--- src/rtl/fp_narrow_pack.sv ---
// Streaming FP narrowing converter (RNE) that packs PACK narrow results per output beat.
// Optional: define FP_NARROW_SAT_EN to saturate overflow to max finite instead of inf.
module fp_narrow_pack #(
  parameter int EXP_IN  = 8,
  parameter int MAN_IN  = 23,
  parameter int EXP_OUT = 5,
  parameter int MAN_OUT = 10,
  parameter int PACK    = 4
) (
  input  logic                          clk_i,
  input  logic                          rst_i,
  input  logic                          in_valid_i,
  output logic                          in_ready_o,
  input  logic [EXP_IN+MAN_IN:0]        in_data_i,
  input  logic                          in_last_i,
  output logic                          out_valid_o,
  input  logic                          out_ready_i,
  output logic [PACK*(EXP_OUT+MAN_OUT+1)-1:0] out_data_o,
  output logic [PACK-1:0]               out_keep_o,
  output logic [3:0]                    out_flags_o
);
  localparam int WIDTH_IN  = 1 + EXP_IN + MAN_IN;
  localparam int WIDTH_OUT = 1 + EXP_OUT + MAN_OUT;
  localparam int BIAS_IN   = (1 << (EXP_IN - 1)) - 1;
  localparam int BIAS_OUT  = (1 << (EXP_OUT - 1)) - 1;
  localparam int EW = EXP_IN + 2;
  localparam int XW = MAN_IN + 1 + MAN_OUT + 2;
  localparam int SW = $clog2(MAN_OUT + 3);
  localparam int CW = (PACK > 1) ? $clog2(PACK) : 1;
  localparam logic signed [EW-1:0] E_ONE  = EW'(1);
  localparam logic signed [EW-1:0] E_MAX  = EW'((1 << EXP_OUT) - 1);
  localparam logic signed [EW-1:0] E_TINY = EW'(-(MAN_OUT + 1));
  localparam logic [EW-1:0]        REBIAS = EW'(BIAS_IN - BIAS_OUT);

  logic                  sgn;
  logic [EXP_IN-1:0]     exp_in;
  logic [MAN_IN-1:0]     man_in;
  logic signed [EW-1:0]  e, e_rnd;
  logic [SW-1:0]         sh;
  logic [XW-1:0]         ext;
  logic [MAN_OUT:0]      top;
  logic                  guard, sticky, rup;
  logic [MAN_OUT+1:0]    rnd;
  logic [WIDTH_OUT-1:0]  conv;
  logic [3:0]            conv_flags;

  assign {sgn, exp_in, man_in} = in_data_i[WIDTH_IN-1:0];

  // Normal and subnormal results share one datapath: subnormals are the hidden-1
  // significand right-shifted by 1-e, capped so the hidden bit lands in sticky.
  always_comb begin
    e = $signed({2'b00, exp_in} - REBIAS);
    if (e >= E_ONE)       sh = '0;
    else if (e < E_TINY)  sh = SW'(MAN_OUT + 2);
    else                  sh = SW'(E_ONE - e);
    ext    = {1'b1, man_in, {(MAN_OUT+2){1'b0}}} >> sh;
    top    = ext[XW-1 -: MAN_OUT+1];
    guard  = ext[XW-MAN_OUT-2];
    sticky = |ext[XW-MAN_OUT-3:0];
    rup    = guard & (sticky | top[0]);
    rnd    = {1'b0, top} + {{(MAN_OUT+1){1'b0}}, rup};
    e_rnd  = e + EW'(rnd[MAN_OUT+1]);
    conv       = '0;
    conv_flags = '0;
    if (exp_in == '1) begin
      if (man_in != '0) begin
        conv          = {1'b0, {EXP_OUT{1'b1}}, 1'b1, {(MAN_OUT-1){1'b0}}};
        conv_flags[3] = ~man_in[MAN_IN-1];
      end else begin
        conv = {sgn, {EXP_OUT{1'b1}}, {MAN_OUT{1'b0}}};
      end
    end else if (exp_in == '0) begin
      conv = {sgn, {(WIDTH_OUT-1){1'b0}}};
      if (man_in != '0) conv_flags = 4'b0011;
    end else if (e >= E_ONE && e_rnd >= E_MAX) begin
      conv_flags = 4'b0101;
`ifdef FP_NARROW_SAT_EN
      conv = {sgn, EXP_OUT'((1 << EXP_OUT) - 2), {MAN_OUT{1'b1}}};
`else
      conv = {sgn, {EXP_OUT{1'b1}}, {MAN_OUT{1'b0}}};
`endif
    end else if (e >= E_ONE) begin
      conv          = {sgn, e_rnd[EXP_OUT-1:0], rnd[MAN_OUT-1:0]};
      conv_flags[0] = guard | sticky;
    end else begin
      // rnd[MAN_OUT] set means rounding reached min normal, i.e. exp field 1
      conv          = {sgn, {(EXP_OUT-1){1'b0}}, rnd[MAN_OUT], rnd[MAN_OUT-1:0]};
      conv_flags[1] = 1'b1;
      conv_flags[0] = guard | sticky;
    end
  end

  typedef logic [PACK-1:0][WIDTH_OUT-1:0] lanes_t;
  lanes_t          lanes_q, lanes_d;
  logic [PACK-1:0] keep_q, keep_d;
  logic [3:0]      flags_q, flags_d;
  logic [CW-1:0]   cnt_q, cnt_d, idx;
  logic            valid_q, valid_d, accept, drain, close;

  assign in_ready_o = ~rst_i & (~valid_q | out_ready_i);
  assign accept     = in_valid_i & in_ready_o;
  assign drain      = valid_q & out_ready_i;
  // a word accepted during the emit handshake opens the next beat at lane 0
  assign idx        = valid_q ? '0 : cnt_q;

  always_comb begin
    lanes_d = drain ? '0 : lanes_q;
    keep_d  = drain ? '0 : keep_q;
    flags_d = drain ? '0 : flags_q;
    cnt_d   = drain ? '0 : cnt_q;
    valid_d = valid_q & ~out_ready_i;
    close   = 1'b0;
    if (accept) begin
      lanes_d[idx] = conv;
      keep_d[idx]  = 1'b1;
      flags_d      = flags_d | conv_flags;
      close        = in_last_i | (idx == CW'(PACK - 1));
      valid_d      = close;
      cnt_d        = close ? '0 : idx + CW'(1);
    end
  end

  always_ff @(posedge clk_i) begin
    if (rst_i) begin
      lanes_q <= '0;
      keep_q  <= '0;
      flags_q <= '0;
      cnt_q   <= '0;
      valid_q <= 1'b0;
    end else begin
      lanes_q <= lanes_d;
      keep_q  <= keep_d;
      flags_q <= flags_d;
      cnt_q   <= cnt_d;
      valid_q <= valid_d;
    end
  end

  assign out_valid_o = valid_q;
  assign out_data_o  = lanes_q;
  assign out_keep_o  = keep_q;
  assign out_flags_o = flags_q;
endmodule

--- config.mk ---
export PLATFORM = ihp-sg13g2
export DESIGN_NAME = fp_narrow_pack
export DESIGN_NICKNAME = d
export VERILOG_FILES = /design/src/rtl/fp_narrow_pack.sv
export SDC_FILE = /design/constraint.sdc
export NUM_CORES = 1
export LEC_CHECK = 0
export ABC_CLOCK_PERIOD_IN_PS = 3410
export BUFFER_PORTS_ARGS = -buffer_cell sg13g2_buf_2
export CAP_MARGIN = 30
export CORE_ASPECT_RATIO = 0.9
export CORE_MARGIN = 20
export CORE_UTILIZATION = 47
export CTS_CLUSTER_DIAMETER = 80
export DETAILED_ROUTE_END_ITERATION = 16
export PLACE_DENSITY_LB_ADDON = 0.12
export SYNTH_ARGS = -nofsm -noshare
export SYNTH_HDL_FRONTEND = slang
export SYNTH_SLANG_ARGS = --single-unit
--- constraint.sdc ---
create_clock -name clk_i -period 3.41 [get_ports clk_i]
set_clock_uncertainty 0.15 [all_clocks]
set_input_delay 0.682 -clock clk_i [delete_from_list [all_inputs] [get_ports clk_i]]
set_output_delay 0.682 -clock clk_i [all_outputs]
set_load 0.1 [all_outputs]
==> results of run 1 <==
[path summary, 6_finish.rpt]
kind / from / to / slack (ns) / cells past startpoint
hold / removal: out_data_o[34] / out_data_o[34] / 0.14 / 2
setup reg to reg: out_valid_o / out_data_o[41] / 1.26 / 7
setup / recovery: in_data_i[30] / out_data_o[20] / 0.43 / 12
hold reg to reg: out_data_o[34] / out_data_o[34] / 0.14 / 2
[Yosys cell counts (11+ instances only)]
library cell,count
nand3_1,81
dfrbpq_1,75
o21ai_1,65
nor2_1,47
a21oi_1,43
buf_1,40
nand2_1,35
a221oi_1,27
nand4_1,24
inv_1,21
mux2_1,21
nor3_1,16
nor4_1,16
nand2b_1,13
and3_1,12
buf_4,12
or2_1,12
a21o_1,11
[critical path, delay by kind of cell]
family,cells,cell delay (ns)
compound gates,5,0.79
simple gates,4,1.07
buf+inv,3,0.44
[state kept, by name, indices dropped and copies added (netlist names)]
signal,cells
out_valid_o,1
out_flags_o,4
out_data_o,64
cnt_q,2
out_keep_o,4
[layer usage]
metal	global-route usage (%)	up-vias
Metal1	-	2780
Metal2	23.6	2647
Metal3	16.7	179
Metal4	0	4
Metal5	0	-
[stage by stage]
step / total power, mW / utilization, %
after global routing: 2.59 / 59.2
after CTS: 2.52 / 59.2
after floorplan: 1.43 / -
after detailed placement: 1.51 / 55.3
after global placement: 1.50 / 55.3
final: 2.51 / 59.2
[power breakdown]
group	switching, mW	internal (mW)
registers	0.00769	1.21
logic	0.204	0.0766
clock network	0.305	0.706
[kinds of logic after synthesis]
| kind of cell | after synthesis | share of synthesized area (%) |
|---|---|---|
| buffers and inverters | 89 | 8.72 |
| XOR/XNOR | 9 | 1.37 |
| multiplexers | 24 | 5.19 |
| AO/OA/AOI/OAI | 158 | 17.3 |
| AND/OR/NAND/NOR | 294 | 28.9 |
| flip-flops | 75 | 38.5 |
| other | 1 | 0.0760 |
[final cells by class]
cell class	count	area, µm²
multi-input combinational	485	5030
clock inverter	5	27.2
sequential	75	3670
timing repair buffer	187	1580
tie	75	544
fill	1126	8090
clock buffer	17	749
inverter	21	114
[cell usage in the layout (no fill, tap or decap), drive strengths merged, types with 5 or more instances in the layout]
cell,instances
nand2b,13
tiehi,75
nor2b,9
nor2,48
dfrbpq,75
and3,13
o21ai,65
a221oi,27
buf,204
nand2,35
a21o,11
and2,8
a21oi,45
inv,26
a22oi,10
nand4,24
nand3b,5
mux2,21
or2,12
nor4,20
nand3,81
nor3,18
xnor2,8
==> flow_metrics.py, run 1 <==
metrics = {
    "route": {
        "drt_iter0_drc": 346,
        "wire_per_inst_um": 28.7,
        "metal3WireLength_um": 11700,
        "wl_metal4_um": 823,
        "top_layer": "Metal5",
        "dr.pass1.iters": 5,
        "ant_nets": 0,
        "vias_per_cell": 6.49,
        "vias": 5610,
        "drc": 0,
        "metal2_length_um": 12200,
        "routed_wl_um": 24800,
    },
    "critical_path": {
        "cp.required_ns": 3.42,
        "crit_fanout": 8,
        "cpMostUsedCell": "nand3b_1",
        "arrival_ns": 2.99,
        "start_kind": "primary input",
        "end_kind": "register",
        "worst_path_max_delay_cell": "nand3b_1",
        "crit_chain": "buf_2, nand3b_1, nand3b_1, buf_1, a221oi_1, o21ai_1, a22oi_1, a221oi_1, nand4_1, buf_1, nand3b_1, o21ai_1",
        "slowest_delay_ns": 0.38,
        "critPathKind": "in -> reg",
    },
    "cts": {
        "root_buffer": "buf_8",
        "clock_latency_ns": 0.29,
        "hold_buffers": 0,
        "cts-resized-gates": 0,
        "clk_path_buf_depth": 2,
        "cts-buffers-inserted": 17,
        "postCtsSetupBuffers": 0,
        "cts.sinks": 75,
        "htreeDepth": 4,
        "clk_pin_slew_ns": 0.03,
        "cts_tree": "done",
    },
    "grt": {
        "grt_start_max_net_pins": 17,
        "grt_usage_pct": 9.89,
        "gr-total-overflow": 0,
        "grt_pass1_wl_um": 37600,
        "antenna_found_initial": 0,
        "grt_pass1_vias": 5516,
    },
    "timing": {
        "whs_ns": 0.139,
        "finalSetupTns_ns": 0,
        "worstMarginPinSlew_ns": 0.561,
        "setup_viol_count_final": 0,
        "fin_crit_sh_pct": 87.4,
        "period_needed_ns": 2.98,
        "timing.fmax_mhz": 336,
        "maxSlewHeadroom_pct": 77.6,
        "rsz0062_at_grt": "no",
        "hold_violations": 0,
        "worst_slack_ns": 0.430,
        "slew_viol_final": 0,
        "drv_fanout": 1,
    },
    "synth": {
        "synth_warnings": 1,
        "synth.avg_cell_area_um2": 14.7,
        "syn-cell-area_mm2": 0.00955,
        "synth_flop_cell": "dfrbpq_1",
        "yosysTopAreaCellShare_pct": 38.5,
        "ys_seq_area_share_pct": 38.5,
        "synthTopCellsByArea": "dfrbpq_1 38%, nand3_1 7.7%, o21ai_1 6.2%",
        "yosys.area.top_type": "dfrbpq_1",
        "synth_cell_types": 36,
        "ys_ff_latch": 75,
        "netlist_instances": 650,
    },
    "placed_design": {
        "placed_cells": 843,
        "postPlaceCellArea_mm2": 0.0109,
        "dp_hpwl_um": 20000,
        "post-place-ws_ns": 0.217,
        "gp_congestion": 0.523,
        "io_buffers": 110,
    },
    "layout": {
        "antenna_cells": 0,
        "final_cell_area_mm2": 0.0117,
        "area_growth_pct": 22.8,
        "final_nets": 899,
        "fin_cells": 865,
        "drive_above_1_share_pct": 16.4,
    },
    "power_and_ir_drop": {
        "power_density_mw_per_mm2": 214,
        "power.leakage_nw": 560,
        "ir_drop_uv": 4800,
    },
    "outcome": {
        "status": "complete, but fails checks",
        "failed_checks": "max-fanout violations",
    },
    "floorplan": {
        "tap_cells": 0,
        "start_util_pct": 48.2,
        "die_w_um": 190,
        "core_mm2": 0.0198,
        "num_rows": 35,
        "boundaryPins": 111,
        "die_h_um": 175,
        "die-area_mm2": 0.0333,
    },
    "run": {
        "cap_violations": 0,
    },
    "hold_path": {
        "hold_class": "reg -> reg",
    },
}
No activity file was read; power rests on OpenSTA's default activity.
==> run 2, diff against run 1 <==
ABC_CLOCK_PERIOD_IN_PS = 3400   (was 3410)
clock period = 3.4 ns   (was 3.41 ns; I/O delays follow)
==> flow_metrics.py, run 2 (synthesized netlist as in run 1, its figures left out) <==
metrics = {
    "power_and_ir_drop": {
        "power.leakage_nw": 559,
        "power_density_mw_per_mm2": 215,
        "ir_drop_uv": 4280,
    },
    "timing": {
        "worst_slack_ns": 0.396,
        "fin_crit_sh_pct": 88.3,
        "period_needed_ns": 3.00,
        "finalSetupTns_ns": 0,
        "drv_fanout": 1,
        "slew_viol_final": 0,
        "worstMarginPinSlew_ns": 0.562,
        "rsz0062_at_grt": "no",
        "setup_viol_count_final": 0,
        "maxSlewHeadroom_pct": 77.6,
        "timing.fmax_mhz": 333,
        "hold_violations": 0,
    },
    "cts": {
        "cts-resized-gates": 0,
        "cts-buffers-inserted": 17,
        "cts_tree": "done",
        "htreeDepth": 4,
        "root_buffer": "buf_8",
        "postCtsSetupBuffers": 0,
        "clk_pin_slew_ns": 0.03,
        "cts.sinks": 75,
        "hold_buffers": 0,
        "clk_path_buf_depth": 2,
        "clock_latency_ns": 0.29,
    },
    "floorplan": {
        "num_rows": 35,
        "boundaryPins": 111,
        "die-area_mm2": 0.0333,
        "tap_cells": 0,
        "die_w_um": 190,
        "start_util_pct": 48.2,
        "core_mm2": 0.0198,
        "die_h_um": 175,
    },
    "outcome": {
        "status": "complete, but fails checks",
        "failed_checks": "max-fanout violations",
    },
    "critical_path": {
        "slowest_delay_ns": 0.36,
        "crit_fanout": 8,
        "worst_path_max_delay_cell": "nand3b_1",
        "arrival_ns": 3.01,
        "start_kind": "primary input",
        "end_kind": "register",
        "critPathKind": "in -> reg",
        "cp.required_ns": 3.40,
        "crit_chain": "buf_2, or2_1, nand3b_1, mux2_1, mux2_1, a22oi_1, a221oi_1, buf_1, buf_1, xnor2_1, nand3_1, o21ai_1",
    },
    "layout": {
        "register_area_mm2": 0.00367,
        "largest_reg_flops": 64,
        "area_growth_pct": 22.1,
        "fillers": 1154,
        "drive_above_1_share_pct": 16.4,
        "antenna_cells": 0,
        "final_cell_mix": "114 x buf_2, 81 x nand3_1, 75 x dfrbpq_1, 75 x tiehi, 66 x buf_1",
        "final_nets": 892,
        "multi_input_area_mm2": 0.00503,
        "final_common_cell": "buf_2",
        "final_cell_area_mm2": 0.0117,
    },
    "run": {
        "cap_violations": 0,
    },
    "placed_design": {
        "dp_hpwl_um": 20000,
        "io_buffers": 110,
        "post-place-ws_ns": 0.194,
        "postPlaceCellArea_mm2": 0.0109,
        "gp_congestion": 0.534,
    },
    "route": {
        "drt_iter0_drc": 332,
        "routed_wl_um": 24500,
        "vias": 5534,
        "ant_nets": 0,
        "dr.pass1.iters": 4,
        "wire_per_inst_um": 28.5,
        "drc": 0,
        "vias_per_cell": 6.45,
    },
    "grt": {
        "gr-total-overflow": 0,
        "grt_start_max_net_pins": 17,
        "antenna_found_initial": 0,
        "grt_pass1_vias": 5600,
        "grt_usage_pct": 9.71,
        "grt_pass1_wl_um": 37400,
    },
    "hold_path": {
        "hold_class": "reg -> reg",
    },
}
==> run 2: path summary, 6_finish.rpt <==
check	startpoint	endpoint	slack, ns	depth (start not counted)
max reg2reg	out_valid_o	out_data_o[38]	1.29	8
max	in_data_i[25]	out_data_o[34]	0.40	12
min	out_data_o[22]	out_data_o[22]	0.14	2
min reg2reg	out_data_o[22]	out_data_o[22]	0.14	2
==> run 2: routing by layer <==
| layer | vias to the layer above | global-route usage [%] | routed length, µm |
|---|---|---|---|
| Metal5 | - | 0 | 17 |
| Metal4 | 4 | 0 | 800 |
| Metal3 | 184 | 16.6 | 11700 |
| Metal2 | 2580 | 23.0 | 12000 |
| Metal1 | 2766 | - | - |
==> run 2: power by group <==
part / internal, mW / total [mW] / switching [mW]
registers: 1.22 / 1.22 / 0.00777
logic: 0.0757 / 0.280 / 0.204
clock network: 0.708 / 1.01 / 0.297
==> run 2: layout make-up <==
cell class	instances	area share [%]
sequential	75	31.5
tie	75	4.67
inverter	21	0.981
multi-input combinational	485	43.2
clock buffer	17	6.43
timing repair buffer	180	13.0
clock inverter	5	0.233
==> run 2: worst max-delay path, delay by kind of cell <==
| kind | cells | cell delay, ns |
|---|---|---|
| AOI/OAI and AO/OA | 3 | 0.55 |
| xor gates and xnor gates | 1 | 0.13 |
| buffers and inverters | 3 | 0.47 |
| muxes | 2 | 0.43 |
| and+or+nand+nor | 3 | 0.76 |
==> run 2: metrics by stage <==
| step | std cells | hold slack [ns] | utilization (%) | power, mW |
|---|---|---|---|---|
| floorplan | 724 | 0.150 | - | 1.44 |
| global placement | 836 | 0.127 | 54.9 | 1.51 |
| detailed placement | 836 | 0.130 | 54.9 | 1.51 |
| CTS | 858 | 0.141 | 58.8 | 2.52 |
| global route | 858 | 0.154 | 58.8 | 2.59 |
| finish | 858 | 0.138 | 58.8 | 2.51 |
==> run 3, diff against run 2 <==
PLACE_DENSITY = 0.7   (was not set)
PLACE_DENSITY_LB_ADDON = not set   (was 0.12)
==> flow_metrics.py, run 3 (synthesized netlist as in run 1, its figures left out) <==
metrics = {
    "outcome": {
        "status": "complete, but fails checks",
        "failed_checks": "max-fanout violations",
    },
    "placed_design": {
        "io_buffers": 110,
        "dp_hpwl_um": 19400,
        "gp_congestion": 0.538,
        "post-place-ws_ns": 0.128,
    },
    "critical_path": {
        "r2r-end": "out_data_o[56]",
        "r2r_setup_slack_ns": 1.32,
        "critPathKind": "in -> reg",
        "start_kind": "primary input",
        "arrival_ns": 3.03,
        "timing.rr.start": "out_valid_o",
        "reg2regPathDepth": 8,
        "end_kind": "register",
        "crit_fanout": 8,
        "cp.required_ns": 3.41,
    },
    "route": {
        "drc": 0,
        "dr.pass1.iters": 4,
        "wl_metal4_um": 693,
        "metal3WireLength_um": 11500,
        "drt_iter0_drc": 348,
        "routed_wl_um": 24100,
        "vias_per_cell": 6.46,
        "top_layer": "Metal5",
        "ant_nets": 0,
        "wire_per_inst_um": 28.0,
        "vias": 5573,
        "metal2_length_um": 11900,
    },
    "power_and_ir_drop": {
        "power.leakage_nw": 565,
        "ir_drop_uv": 5030,
        "power_density_mw_per_mm2": 214,
        "finalPower_mw": 2.51,
    },
    "layout": {
        "final_cell_mix": "115 x buf_2, 81 x nand3_1, 75 x dfrbpq_1, 75 x tiehi, 70 x buf_1",
        "final_common_cell": "buf_2",
        "largest_reg_flops": 64,
        "final_nets": 897,
        "antenna_cells": 0,
        "drive_above_1_share_pct": 16.5,
        "area_growth_pct": 22.5,
    },
    "cts": {
        "cts-buffers-inserted": 17,
        "clock_latency_ns": 0.29,
        "clk_pin_slew_ns": 0.03,
        "cts-resized-gates": 0,
        "clk_path_buf_depth": 2,
        "htreeDepth": 4,
        "root_buffer": "buf_8",
        "hold_buffers": 0,
        "cts_tree": "done",
        "postCtsSetupBuffers": 0,
        "cts.sinks": 75,
    },
    "timing": {
        "worst_slack_ns": 0.384,
        "finalSetupTns_ns": 0,
        "worstMarginPinSlew_ns": 0.518,
        "rsz0062_at_grt": "no",
        "period_needed_ns": 3.02,
        "setup_viol_count_final": 0,
        "whs_ns": 0.138,
        "timing.fmax_mhz": 332,
        "slew_viol_final": 0,
        "hold_violations": 0,
        "maxSlewHeadroom_pct": 79.3,
        "fin_crit_sh_pct": 88.7,
        "drv_fanout": 1,
    },
    "run": {
        "cap_violations": 0,
    },
    "grt": {
        "antenna_found_initial": 0,
        "grt_pass1_wl_um": 37800,
        "grt_start_max_net_pins": 17,
        "gr-total-overflow": 0,
        "grt_usage_pct": 9.74,
        "grt_pass1_vias": 5659,
    },
    "floorplan": {
        "boundaryPins": 111,
        "core_mm2": 0.0198,
        "start_util_pct": 48.2,
        "num_rows": 35,
        "tap_cells": 0,
        "die_h_um": 175,
        "die-area_mm2": 0.0333,
        "die_w_um": 190,
    },
    "hold_path": {
        "holdCritStartpoint": "out_data_o[42]",
        "holdPathEnd": "out_data_o[42]",
        "hold_class": "reg -> reg",
        "min_path_cells": 2,
    },
}
[run 3: per-stage QoR]
stage,cells,cell area (µm²),util [%]
floorplan,724,10100,-
global placement,841,10900,55.1
detailed placement,841,10900,55.1
CTS,863,11700,59.0
global route,863,11700,59.0
finish,863,11700,59.0
[run 3: how the worst max path moves through the flow]
| stage | start | endpoint | slack, ns | cells after the start |
|---|---|---|---|---|
| after floorplan | out_ready_i | out_data_o[35] | 0.61 | 8 |
| after global placement | in_data_i[30] | out_data_o[41] | 0.20 | 11 |
| after detailed placement | in_data_i[30] | out_data_o[25] | 0.13 | 11 |
| after CTS | in_data_i[30] | out_data_o[25] | 0.45 | 11 |
| after global routing | in_data_i[30] | out_data_o[25] | 0.19 | 12 |
| final | in_data_i[30] | out_data_o[25] | 0.38 | 11 |
[run 3: final cells by class]
class / instances / area [µm²]
inverters: 21 / 114
multi-input cells: 485 / 5030
clock inverters: 5 / 27.2
fillers: 1106 / 8120
repair buffers: 185 / 1550
clock buffers: 17 / 749
tie cells: 75 / 544
flip-flops and latches: 75 / 3670
[run 3: report_power, final]
group,internal (mW),switching [mW]
registers,1.22,0.00733
logic,0.0760,0.203
clock network,0.708,0.297
total,2.00,0.507
[run 3: routing by layer]
| layer | up-vias | GRT usage [%] |
|---|---|---|
| Metal1 | 2777 | - |
| Metal2 | 2639 | 23.1 |
| Metal3 | 150 | 16.4 |
| Metal4 | 7 | 0.107 |
| Metal5 | - | 0 |
[run 3: critical path, stage by stage]
cell,delay [ns]
buf_2,0.09
nand3b_1,0.27
nand3b_1,0.38
mux2_1,0.24
a221oi_1,0.17
a221oi_1,0.20
nor3_2,0.26
buf_1,0.20
nand4_1,0.15
xor2_1,0.27
o21ai_1,0.12
